--- config.mk ---
export PLATFORM = ihp-sg13g2
export DESIGN_NAME = rsp_compactor_i11593
export DESIGN_NICKNAME = d
export VERILOG_FILES = /design/src/rtl/rsp_compactor_i11593.sv
export SDC_FILE = /design/constraint.sdc
export NUM_CORES = 1
export LEC_CHECK = 0
export BUFFER_PORTS_ARGS = -buffer_cell sg13g2_buf_2
export CAP_MARGIN = 0
export CORE_MARGIN = 22
export CORE_UTILIZATION = 58
export CTS_BUF_LIST = sg13g2_buf_4
export CTS_CLUSTER_SIZE = 4
export DETAILED_ROUTE_END_ITERATION = 10
export HOLD_SLACK_MARGIN = 0.15
export PLACE_DENSITY = 0.9
export SYNTH_ARGS = -nofsm -noshare
export SYNTH_HDL_FRONTEND = slang
export SYNTH_SLANG_ARGS = --single-unit
--- constraint.sdc ---
create_clock -name I1470_clk -period 2.1 [get_ports I1470_clk]
set_input_delay 0.42 -clock I1470_clk [delete_from_list [all_inputs] [get_ports I1470_clk]]
set_output_delay 0.42 -clock I1470_clk [all_outputs]
set_load 0.01 [all_outputs]
--- src/rtl/rsp_compactor_i11593.sv ---
// ----------------------------------------------------------------------------
// rsp_compactor_i11593
//
// Response-compaction stage for the I11593 subcircuit. It folds a programmed
// number of valid response beats into a MISR. It then compares the final
// signature against a latched golden value and reports pass/fail.
//
// Optional feature macro: RSP_XMASK_EN
//   When defined, the din_xmask input is added. Masked lanes contribute 0 to
//   the signature, but masked beats still count toward vec_count.
//
// Ports:
//   I1470_clk   in   1      clock; all state updates on the rising edge
//   I1477_rst   in   1      synchronous active-high reset
//   start       in   1      begin a run; sampled only in IDLE or DONE
//   vec_count   in   16     number of beats to compact; sampled with start
//   golden      in   WIDTH  expected signature; sampled with start
//   din_valid   in   1      din holds a beat to compact this cycle
//   din         in   LANES  response bits; bit 0 is the I11593 output
//   din_xmask   in   LANES  per-lane don't-care mask (RSP_XMASK_EN only)
//   busy        out  1      high while in RUN
//   done        out  1      high while in DONE
//   pass        out  1      signature == latched golden; valid while done=1
//   signature   out  WIDTH  current MISR contents
//   beats_left  out  16     beats remaining in the current run
// ----------------------------------------------------------------------------
module rsp_compactor_i11593 #(
    parameter int unsigned      WIDTH = 16,
    parameter int unsigned      LANES = 1,
    parameter logic [WIDTH-1:0] POLY  = 16'h1021,
    parameter logic [WIDTH-1:0] SEED  = 16'h0000
) (
    input  logic             I1470_clk,
    input  logic             I1477_rst,
    input  logic             start,
    input  logic [15:0]      vec_count,
    input  logic [WIDTH-1:0] golden,
    input  logic             din_valid,
    input  logic [LANES-1:0] din,
`ifdef RSP_XMASK_EN
    input  logic [LANES-1:0] din_xmask,
`endif
    output logic             busy,
    output logic             done,
    output logic             pass,
    output logic [WIDTH-1:0] signature,
    output logic [15:0]      beats_left
);

    typedef enum logic [1:0] {StIdle, StRun, StDone} state_e;

    state_e           state_q, state_d;
    logic [WIDTH-1:0] sig_q, sig_d;
    logic [WIDTH-1:0] golden_q, golden_d;
    logic [15:0]      beats_q, beats_d;
    logic             pass_q, pass_d;

    logic [LANES-1:0] din_eff;
    logic [WIDTH-1:0] misr_next;

    // Lanes flagged as don't-care are forced to 0 before they reach the MISR.
`ifdef RSP_XMASK_EN
    assign din_eff = din & ~din_xmask;
`else
    assign din_eff = din;
`endif

    // Galois-style MISR step: shift left, then fold in the taps when the MSB
    // leaves, then XOR the response lanes into the low bits.
    always_comb begin
        misr_next = {sig_q[WIDTH-2:0], 1'b0};
        if (sig_q[WIDTH-1]) begin
            misr_next = misr_next ^ POLY;
        end
        misr_next = misr_next ^ WIDTH'(din_eff);
    end

    always_comb begin
        state_d  = state_q;
        sig_d    = sig_q;
        golden_d = golden_q;
        beats_d  = beats_q;
        pass_d   = pass_q;

        unique case (state_q)
            StIdle, StDone: begin
                if (start) begin
                    sig_d    = SEED;
                    golden_d = golden;
                    beats_d  = vec_count;
                    if (vec_count != 16'd0) begin
                        state_d = StRun;
                        pass_d  = 1'b0;
                    end else begin
                        // Empty run: the verdict is the seed itself.
                        state_d = StDone;
                        pass_d  = (SEED == golden);
                    end
                end
            end
            StRun: begin
                if (din_valid) begin
                    sig_d = misr_next;
                    if (beats_q != 16'd0) begin
                        beats_d = beats_q - 16'd1;
                    end
                    if (beats_q <= 16'd1) begin
                        state_d = StDone;
                        pass_d  = (misr_next == golden_q);
                    end
                end
            end
            default: begin
                state_d = StIdle;
            end
        endcase
    end

    always_ff @(posedge I1470_clk) begin
        if (I1477_rst) begin
            state_q  <= StIdle;
            sig_q    <= SEED;
            golden_q <= '0;
            beats_q  <= 16'd0;
            pass_q   <= 1'b0;
        end else begin
            state_q  <= state_d;
            sig_q    <= sig_d;
            golden_q <= golden_d;
            beats_q  <= beats_d;
            pass_q   <= pass_d;
        end
    end

    assign busy       = (state_q == StRun);
    assign done       = (state_q == StDone);
    assign pass       = pass_q;
    assign signature  = sig_q;
    assign beats_left = beats_q;

endmodule

# Word-level counts from Yosys, hierarchy flattened
# Cells that the tools add are included.
classes:
  div_mod_pow: 0
  shifts: 0
  n_addsub: 1
  n_mul: 0
  n_mux: 18
  n_eq_ne: 7
  n_lt_le_gt_ge: 1
  bitwise: 2
  reduce_logical: 11
op_table:
  columns: ["operator", "n"]
  rows:
  - ["$mux 16", 5]
  - ["$pmux 16 s2", 2]
  - ["$reduce_bool 16->1", 2]
  - ["$eq 16x16->1", 1]
  - ["$le 16x1->1 const B", 1]
  - ["$logic_not 16->1", 1]
  - ["$sub 16x1->16 const B", 1]
  - ["$xor 16x1->16", 1]
  - ["$mux 13", 1]
  - ["$mux 2", 4]
  - ["$reduce_and 4->1", 2]
  - ["$reduce_and 3->1", 2]
  - ["$mux 1", 4]
  - ["$ne 2x1->1 const B", 2]
  - ["$ne 2x2->1 const B", 2]
  - ["$pmux 2 s2", 1]
  - ["$not 3->3", 1]
  - ["$eq 2x1->1 const B", 1]
  - ["$eq 2x2->1 const B", 1]
  - ["$logic_not 2->1", 1]
  - ["$pmux 1 s2", 1]
  - ["$reduce_and 2->1", 1]
  - ["$reduce_bool 2->1", 1]
  - ["$reduce_or 2->1", 1]
totals:
  rom_bits: 0
  latch_bits: 0
  reg_bits: 51
  mem_count: 0
  wordCells: 45
  ramBits: 0

# Depth between registers and ports, before layout
# Gate-level depths: netlist (run 1).
logic_depth:
  depth_word: 7
  mapped_depth: 8
  depth_no_buf: 6

# Least setup slack after synthesis (run 1)
# No wires, ideal clock.
synth_path:
  kind: "input to register"
  startpoint: "in start"
  endpoint: "reg sig_q[13] (netlist: signature[13])"
  path_slack_ps: 840
  n_path_buf: 3
  cell_stages: 7
  required_ps: 1974
  arrival_ps: 1134
  setup_ps: 126
  path_cell_list: "nor2b_1 buf_2 a21o_1 buf_2 buf_2 nand3_1 a21oi_1"
synth_via:
  elab_chain_cells: 2
synth_rtl:
  columns: ["element", "line", "source"]
  rows:
  - ["from (decl)", "35", "input logic start,"]
  - ["$ne 2x2->1 (no line)", null, null]
  - ["$reduce_and 3->1 (no line)", null, null]
  - ["to (signal assigned)", "128", "sig_q <= sig_d;"]
  - ["to (decl)", "53", "logic [WIDTH-1:0] sig_q, sig_d;"]
# No other way between the ends.
# A chain may end at the register's enable or synchronous reset.

# Final worst setup path (run 1)
layout_path:
  startpoint: "reg state_q[0]"
  endpoint: "reg beats_q[10] (netlist: beats_left[10])"
layout_via:
  elab_chain_cells: 4
layout_rtl:
  columns: ["element", "line", "source"]
  rows:
  - ["from (decl)", "52", "state_e state_q, state_d;"]
  - ["from (signal assigned)", "121", "state_q <= StIdle;"]
  - ["from (signal assigned)", "127", "state_q <= state_d;"]
  - ["$eq 2x2->1 / $logic_not 2->1 (equally long branches)", "85", "unique case (state_q)"]
  - ["$reduce_or 2->1", "85", null]
  - ["$ne 2x2->1 (no line) / $reduce_bool 2->1 (equally long branches)", null, null]
  - ["$reduce_and 4->1 (no line)", null, null]
  - ["to (signal assigned)", "130", "beats_q <= beats_d;"]
  - ["to (decl)", "55", "logic [15:0] beats_q, beats_d;"]
# Parallel ways exist; a longest one is shown, timed or not.

==> run summary, run 1 <==
CP max stage cell -> dfrbpq_1
CTS root buf -> buf_4
clock skew -> 0.00358 ns
GR Overflow Total -> 0
Via density -> 5.88
Reg2Reg Depth -> 8
Hold Crit Class -> flip-flop to flip-flop
Hold Crit Depth -> 2
die area -> 0.0195 mm2
GPL Wtd Cong -> 0.562
Rel. slew slack -> 0.889
crit-path max cell delay -> 0.22 ns
sequential element share of the synthesized area -> 0.469
maximum vdd ir drop -> 0.00342 V
Yosys cell types -> 34
number of global-route vias before repair -> 2893
post-DP HPWL -> 9.48 mm
Reg-to-Reg Start -> state_q[0]
crit path kind -> flip-flop to flip-flop
Synth area leader -> dfrbpq_1
flops & latches, synth -> 51
power per cell area -> 332 mW/mm2
register share of total power -> 0.664
Reg clk slew, reported paths -> 0.05 ns
Worst R2R End -> beats_left[10]
Final Instance Area -> 0.00644 mm2
Max Freq -> 671 MHz
Placed Area -> 0.00628 mm2
Worst Min Path Start -> golden_q[3]
drt first pass iters -> 4
net switching power -> 460 uW
cts hold-fix bufs -> 0
final-report setup violation count -> 0
# diodes -> 0
tapcell count -> 0
Pint -> 1680 uW
Final Power -> 2140 uW
Leakage -> 0.189 uW
max-cap violations -> 0
Die Span Y -> 140 um
critical path cell sequence -> nand2b_1, buf_1, buf_1, buf_1, nor3_1, a22oi_1, nand2b_1, a21oi_1
max-fanout violation count -> 0
RSZ-0062 raised after global routing -> false
All-Layer GR Usage -> 0.0839
core area -> 0.00903 mm2
initial antenna violation count -> 0
H-Tree Level Count -> 3
Fin Setup TNS -> 0 ns
Synth area leaders -> dfrbpq_1 (47%), nand2_1 (8.0%), a21oi_1 (8.0%)
DRT Wirelength -> 11.7 mm
Die Span X -> 140 um
clock sinks -> 51
Iteration-0 DRC Markers -> 200
# fillers -> 453
Reg2Reg Setup Slack -> 0.61 ns
CTS Buf Count -> 9
worst-margin pin slew -> 0.278 ns
Layout area overhead -> 21.0%
average routed wire per standard cell -> 24.3 um
fin crit period -> 1.49 ns
status -> completed
Switching Share -> 0.215
Clock Latency Late Sink -> 0.23 ns
Final Hold Vio Count -> 0
nature of the critical path endpoint -> flip-flop
fin crit share -> 0.710
Starting Density -> 0.590
Synth Instances -> 343
cts repair resizes -> 0
top-area cell type share of the netlist area -> 0.469
Yosys warning total -> 1
final core utilization -> 0.714
multi-input logic area -> 0.00252 mm2
first-pass GRT wire length -> 18.5 mm
DR vias -> 2835
port bufs -> 71
I/O pins -> 72
Startpoint Class -> flip-flop
share of layout cells above drive strength 1 -> 0.183
Max Slew Vio Count -> 0
Site Rows -> 25
crit path max fanout -> 7
hold slack final -> 0.314 ns
post-route ant nets -> 0
critical path required time -> 2.21 ns
Worst Hold Path EP -> golden_q[3]
Nets -> 516
Clock power frac -> 0.179
post-CTS setup buffers -> 0
CTS Buffer Depth -> 2
drc violations -> 0
Comb power frac -> 0.157
Mapped Area -> 0.00532 mm2
synthesized area per cell -> 15.5 um2
CP arrival -> 1.60 ns
most used cell, CP -> buf_1
largest net degree at the start of global routing -> 9
CTS tree -> built
Reg area -> 0.00250 mm2
[power groups by stage]
stage	Combinational, uW	Sequential [uW]	Clock [uW]
6_report	335	1420	383
5_1_grt	372	1420	429
4_1_cts	331	1420	393
3_5_place_dp	329	1440	0
3_3_place_gp	319	1440	0
2_1_floorplan	229	1430	0
[worst max-delay path by stage]
stage	from	endpoint	slack, ns	cells after the start
2_1_floorplan	start	signature[13]	0.84	7
3_3_place_gp	vec_count[3]	pass	0.47	6
3_5_place_dp	vec_count[3]	pass	0.43	6
4_1_cts	state_q[0]	busy	0.60	4
5_1_grt	state_q[0]	beats_left[11]	0.47	8
6_report	state_q[0]	beats_left[10]	0.61	8
[final cells by class]
class | instances | area share
multi-input cells | 259 | 0.392
flip-flops and latches | 51 | 0.388
repair buffers | 98 | 0.130
tie cells | 51 | 0.0575
clock buffers | 9 | 0.0203
inverters | 9 | 0.00789
clock inverters | 5 | 0.00423
[metal layers]
layer,track usage,routed length [um]
Metal3,0.125,5040
Metal5,0,0
Metal4,0.00361,519
Metal2,0.219,6130
[stage by stage]
step | setup slack [ns] | instances
floorplan | 0.840 | 393
global route | 0.467 | 482
detailed placement | 0.429 | 468
finish | 0.609 | 482
CTS | 0.603 | 482
global placement | 0.470 | 468
[worst max-delay path: cells and delay by family, from the launching register on]
kind	cells	cell delay (ns)
buf+inv	3	0.50
simple gates	3	0.47
flops	1	0.22
compound gates	2	0.18
[cells in the final DEF, fill, tap and decap left out]
master and n:
nor2b_1 6, a21o_1 5, xnor2_1 7, inv_2 1
buf_1 27, or2_1 3, inv_1 13, nand3b_1 1
nor4_2 3, and4_1 1, a22oi_1 4, xor2_1 10
nor2_2 1, nor3_1 10, and3_1 1, nand2b_1 8
or4_1 4, nand3_1 20, a221oi_1 6, a21oi_1 47
nor4_1 13, or4_2 1, nor2_1 12, nand2_1 59
buf_2 71, dfrbpq_1 51, o21ai_1 24, buf_4 9
a21oi_2 2, nand4_1 5, tiehi 51, and2_1 3
mux2_1 3
[registers in the layout (all words and copies together) (netlist names)]
register / flops
state_q: 2
beats_left: 16
golden_q: 16
pass: 1
signature: 16
[cells in the mapped netlist, drive strengths merged]
cell type / count
a22oi: 4
nand2b: 8
nor2: 13
a221oi: 6
nand2: 59
a21oi: 49
or2: 3
tiehi: 1
nor2b: 6
dfrbpq: 51
buf: 23
a21o: 5
nand4: 5
nand3: 20
xor2: 10
or4: 5
nand3b: 1
and3: 1
nor3: 10
and4: 1
mux2: 3
inv: 9
and2: 3
o21ai: 24
nor4: 16
xnor2: 7
[cells by family after synthesis]
| logic type | after synthesis | share of synthesized area |
|---|---|---|
| mux | 3 | 0.0102 |
| buf+inv | 32 | 0.0552 |
| xor+xnor | 17 | 0.0464 |
| other cells | 1 | 0.00136 |
| compound gates | 88 | 0.163 |
| flops | 51 | 0.469 |
| simple gates | 151 | 0.255 |
No activity file was read; power rests on OpenSTA's default activity.
==> inputs of run 2 (changes only) <==
CORE_UTILIZATION = 51   (was 58)
PLACE_DENSITY = 0.84   (was 0.9)
clock period = 1.3 ns   (was 2.1 ns; I/O delays follow)
==> run summary, run 2 (synthesized netlist as in run 1, its figures left out) <==
status -> completed
post-route ant nets -> 0 (unchanged)
worst-margin pin slew -> 0.252 ns (-0.0257 ns)
CTS Buffer Depth -> 2 (unchanged)
register share of total power -> 0.648 (-0.016)
Iteration-0 DRC Markers -> 201 (+0.50%)
crit-path max cell delay -> 0.29 ns (+0.07 ns)
Die Span Y -> 146 um (+4.5%)
number of global-route vias before repair -> 2903 (+0.35%)
Pint -> 2750 uW (+64%)
tapcell count -> 0 (unchanged)
CTS Buf Count -> 9 (unchanged)
Hold Crit Depth -> 3 (+1)
CP max stage cell -> and4_2
net switching power -> 781 uW (+70%)
cts hold-fix bufs -> 0 (unchanged)
GR Overflow Total -> 0 (unchanged)
average routed wire per standard cell -> 25.4 um (+4.6%)
Reg2Reg Depth -> 5 (-3)
number of cells on the critical path -> 5 (-3)
DRT Wirelength -> 12.7 mm (+8.7%)
clock sinks -> 51 (unchanged)
Leakage -> 0.238 uW (+26%)
Clock power frac -> 0.178 (about the same)
critical path required time -> 1.37 ns (-0.84 ns)
routed wl Metal3 -> 5.28 mm (+4.7%)
CTS root buf -> buf_4
Die Span X -> 146 um (+4.5%)
crit path kind -> flip-flop to flip-flop
commonest non-fill, non-tap cell in the layout -> buf_2
maximum vdd ir drop -> 0.00357 V (+4.6%)
most frequent cells in the layout -> buf_2 (77), nand2_1 (59), tiehi (51)
share of layout cells above drive strength 1 -> 0.208 (+0.0250)
Hold Crit Class -> primary input to flip-flop
Starting Density -> 0.532 (-0.0575)
fin crit period -> 1.26 ns (-0.229 ns)
nature of the critical path endpoint -> flip-flop
All-Layer GR Usage -> 0.0802 (-0.00368)
largest net degree at the start of global routing -> 9 (unchanged)
post-route setup slack -> 0.0386 ns (-0.571 ns)
DR vias -> 2986 (+5.3%)
Via density -> 5.96 (+1.3%)
Comb power frac -> 0.174 (+0.017)
power per cell area -> 533 mW/mm2 (+61%)
Metal2 Wirelength -> 6.89 mm (+12%)
drc violations -> 0 (unchanged)
Metal4 Routed Length -> 488 um (-6.0%)
Startpoint Class -> flip-flop
Site Rows -> 26 (+4.0%)
core area -> 0.0100 mm2 (+11%)
final-report setup violation count -> 0 (unchanged)
drt first pass iters -> 4 (unchanged)
CP bufs+invs -> 1 (-2)
Reg clk slew, reported paths -> 0.06 ns (about the same)
Final Hold Vio Count -> 0 (unchanged)
Final Power -> 3530 uW (+65%)
CP arrival -> 1.33 ns (-0.27 ns)
die area -> 0.0214 mm2 (+9.3%)
CTS tree -> built
DP Cell Count -> 481 (+2.8%)
port bufs -> 71 (unchanged)
fin crit share -> 0.970 (+0.261)
clock skew -> 0.00890 ns (+0.00532 ns)
GPL Wtd Cong -> 0.539 (-4.1%)
I/O pins -> 72 (unchanged)
H-Tree Level Count -> 3 (unchanged)
crit path max fanout -> 7 (unchanged)
initial antenna violation count -> 0 (unchanged)
crit-path leading delay family -> simple AND/OR/NAND/NOR gates
Max Freq -> 793 MHz (+18%)
# diodes -> 0 (unchanged)
max-cap violations -> 0 (unchanged)
non-filler instance count after layout -> 501 (+3.9%)
max-fanout violation count -> 0 (unchanged)
post-DP HPWL -> 10.0 mm (+5.9%)
Switching Share -> 0.221 (+0.00621)
first-pass GRT wire length -> 19.3 mm (+4.7%)
pre-CTS WS -> 0.00166 ns (-0.427 ns)
Max Slew Vio Count -> 0 (unchanged)
critical path cell sequence -> nor4_2, and4_2, a21oi_2, buf_1, a221oi_1
Rel. slew slack -> 0.900 (+0.0102)
Nets -> 535 (+3.7%)
Layout area overhead -> 24.4%
Clock Latency Late Sink -> 0.24 ns (about the same)
hold slack final -> 0.198 ns (-0.116 ns)
==> run 2: changes by cell type in the layout (fill, tap and decap cells not counted), moves of 2 or more <==
cell / before / now
dfrbpq_1: 51 / 45
buf_2: 71 / 77
buf_1: 27 / 38
buf_4: 9 / 11
dfrbpq_2: 0 / 6
==> run 2: power groups by stage <==
stage	Clock (uW)	Combinational [uW]	Sequential, uW
final	627	615	2290
after global routing	688	672	2290
after CTS	638	578	2280
after detailed placement	0	572	2310
after global placement	0	558	2310
after floorplan	0	371	2320
==> run 2: stage by stage <==
step | TNS, ns | cell area [um2] | utilization
final | 0 | 6620 | 0.662
after global routing | -0.0418 | 6620 | 0.662
after CTS | 0 | 6550 | 0.655
after detailed placement | 0 | 6390 | 0.639
after global placement | 0 | 6390 | 0.639
after floorplan | 0 | 5690 | -
==> run 2: path summary, 6_finish.rpt <==
kind / slack (ns) / end / startpoint
setup / recovery: 0.04 / beats_left[0] / beats_left[8]
hold / removal: 0.20 / golden_q[3] / golden[3]
setup reg to reg: 0.04 / beats_left[0] / beats_left[8]
hold reg to reg: 0.31 / golden_q[11] / golden_q[11]
==> run 2: area by class of cell <==
class	count	area, um2
clock buffers	9	131
clock inverters	5	27.2
fillers	526	3380
inverters	9	50.8
multi-input cells	259	2530
flip-flops and latches	51	2510
tie cells	51	370
repair buffers	117	1000
==> run 2: timing repair <==
| action | CTS | global route |
|---|---|---|
| setup buffers | 1 | 5 |
| pin swaps | 0 | 7 |
| gates resized for setup | 1 | 12 |
| setup endpoints to repair | 1 | 14 |
| hold endpoints to repair | 0 | 0 |
==> run 2: worst min-delay path: cells and delay by family <==
kind            cells  cell delay, ns
buf+inv             1            0.06
compound gates      1            0.05
simple gates        1            0.03
==> run 2: per-layer routing <==
| layer | global-route usage | share of wire | vias to the layer above |
|---|---|---|---|
| Metal3 | 0.119 | 0.42 | 106 |
| Metal5 | 0 | 0.0037 | - |
| Metal4 | 0.00108 | 0.038 | 7 |
| Metal1 | - | - | 1512 |
| Metal2 | 0.212 | 0.54 | 1361 |
==> inputs of run 3 (changes only) <==
CORE_UTILIZATION = 56   (was 51)
PLACE_DENSITY = 0.87   (was 0.84)
clock period = 1.22 ns   (was 1.3 ns; I/O delays follow)
==> run summary, run 3 (synthesized netlist as in run 1, its figures left out) <==
Startpoint Class -> flip-flop
# fillers -> 421 (-20%)
number of cells on the critical path -> 6 (+1)
max-cap violations -> 0 (unchanged)
Final Power -> 3800 uW (+7.7%)
CP arrival -> 1.37 ns (+0.04 ns)
Starting Density -> 0.581 (+0.0487)
crit-path leading delay family -> simple AND/OR/NAND/NOR gates
clock sinks -> 51 (unchanged)
top sig layer -> Metal5
most frequent cells in the layout -> buf_2 (79), nand2_1 (59), buf_1 (55)
port bufs -> 71 (unchanged)
Final Instance Area -> 0.00683 mm2 (+3.2%)
Reg-to-Reg Start -> beats_left[5]
Max Slew Vio Count -> 0 (unchanged)
Fin Setup TNS -> -0.124 ns (-0.124 ns)
first-pass GRT wire length -> 19.1 mm (-1.1%)
Rel. slew slack -> 0.900 (about the same)
power per cell area -> 556 mW/mm2 (+4.4%)
DRT Wirelength -> 12.8 mm (+0.80%)
largest net degree at the start of global routing -> 9 (unchanged)
fin crit period -> 1.27 ns (+0.00545 ns)
average routed wire per standard cell -> 24.5 um (-3.3%)
Reg clk slew, reported paths -> 0.05 ns (about the same)
CTS Buf Count -> 9 (unchanged)
crit path kind -> flip-flop to flip-flop
max-fanout violation count -> 0 (unchanged)
cts hold-fix bufs -> 0 (unchanged)
initial antenna violation count -> 0 (unchanged)
critical path cell sequence -> nor4_2, and4_2, buf_2, a221oi_1, nand2b_1, a21oi_1
nature of the critical path endpoint -> flip-flop
DR vias -> 3121 (+4.5%)
core area -> 0.00916 mm2 (-8.4%)
Reg2Reg Depth -> 6 (+1)
post-DP HPWL -> 10.2 mm (+1.1%)
Die Span X -> 142 um (-3.2%)
fin crit share -> 1.04 (+0.0681)
clock skew -> 0.00523 ns (-0.00367 ns)
# diodes -> 0 (unchanged)
Metal2 Wirelength -> 6.87 mm (-0.29%)
routed wl Metal3 -> 5.27 mm (-0.27%)
Final Hold Vio Count -> 0 (unchanged)
CTS root buf -> buf_4
I/O pins -> 72 (unchanged)
H-Tree Level Count -> 3 (unchanged)
Leakage -> 0.184 uW (-23%)
failing checks -> setup timing
All-Layer GR Usage -> 0.0854 (+0.00516)
Worst R2R End -> beats_left[8]
drc violations -> 0 (unchanged)
final-report setup violation count -> 6 (+6)
hold slack final -> 0.182 ns (-0.0155 ns)
CTS Buffer Depth -> 2 (unchanged)
Reg2Reg Setup Slack -> -0.05 ns (-0.09 ns)
status -> finished with violations
Clock Latency Late Sink -> 0.23 ns (about the same)
share of layout cells above drive strength 1 -> 0.211 (+0.00314)
crit path max fanout -> 6 (-1)
Die Span Y -> 142 um (-3.2%)
Placed Area -> 0.00654 mm2 (+2.3%)
Via density -> 5.98 (+0.32%)
maximum vdd ir drop -> 0.00654 V (+83%)
number of global-route vias before repair -> 2946 (+1.5%)
post-route setup slack -> -0.0468 ns (-0.0854 ns)
CP bufs+invs -> 1 (unchanged)
Metal4 Routed Length -> 665 um (+36%)
GPL Wtd Cong -> 0.521 (-3.4%)
Worst Min Path Start -> golden[13]
Hold Crit Depth -> 3 (unchanged)
commonest non-fill, non-tap cell in the layout -> buf_2
Site Rows -> 25 (-3.8%)
GR Overflow Total -> 0 (unchanged)
critical path required time -> 1.32 ns (-0.05 ns)
Worst Hold Path EP -> golden_q[13]
tapcell count -> 0 (unchanged)
CTS tree -> built
Iteration-0 DRC Markers -> 282 (+40%)
Hold Crit Class -> primary input to flip-flop
drt first pass iters -> 4 (unchanged)
Max Freq -> 789 MHz (-0.43%)
post-route ant nets -> 0 (unchanged)
die area -> 0.0200 mm2 (-6.3%)
crit-path max cell delay -> 0.29 ns (about the same)
final core utilization -> 0.746 (+0.0836)
Nets -> 556 (+3.9%)
RSZ-0062 raised after global routing -> true
worst-margin pin slew -> 0.251 ns (-0.000869 ns)
Layout area overhead -> 28.4%
CP max stage cell -> and4_2
## run 3: cell types whose count changed in the layout (fill, tap and decap cells not counted), sizes merged
cell	change
buf	+21
## run 3: power by group
part           internal (uW)  switching [uW]  total, uW
Clock                    284             370        654
Combinational            300             419        719
Sequential              2380            51.7       2430
## run 3: per-stage QoR
stage / setup WS [ns] / cells
after floorplan: 0.0328 / 393
after global placement: -0.0469 / 500
after detailed placement: -0.0982 / 500
after CTS: 0.00348 / 517
after global routing: -0.0992 / 522
final: -0.0468 / 522
## run 3: worst max-delay path by stage
stage / from / endpoint / slack [ns]
CTS: beats_left[8] / beats_left[8] / 0.003
global route: beats_left[5] / beats_left[8] / -0.1
finish: beats_left[5] / beats_left[8] / -0.05
detailed placement: vec_count[14] / pass / -0.1
global placement: vec_count[14] / pass / -0.05
floorplan: beats_left[4] / beats_left[0] / 0.03
## run 3: per-layer routing
layer,global-route usage,vias to the layer above
Metal1,-,1553
Metal4,0.00402,2
Metal2,0.225,1429
Metal5,0,-
Metal3,0.126,137
## run 3: worst min-delay path: cells and delay by family
kind            cells  cell delay, ns
compound gates      1            0.05
simple gates        1            0.03
buf+inv             1            0.06
## run 3: cell type report
cell class                      count  area (um2)  share of cell area
Sequential cell                    51        2500               0.366
Clock buffer                        9         131              0.0191
Inverter                            9        54.4             0.00796
Timing Repair Buffer              138        1190               0.174
Multi-Input combinational cell    259        2560               0.374
Clock inverter                      5        27.2             0.00398
Tie cell                           51         370              0.0542
## run 3: repair_timing
item / 4_1_cts / 5_1_grt
gates resized for setup: 7 / 16
pin swaps: 1 / 12
setup buffers: 3 / 5
endpoints found under the setup margin: 12 / 27
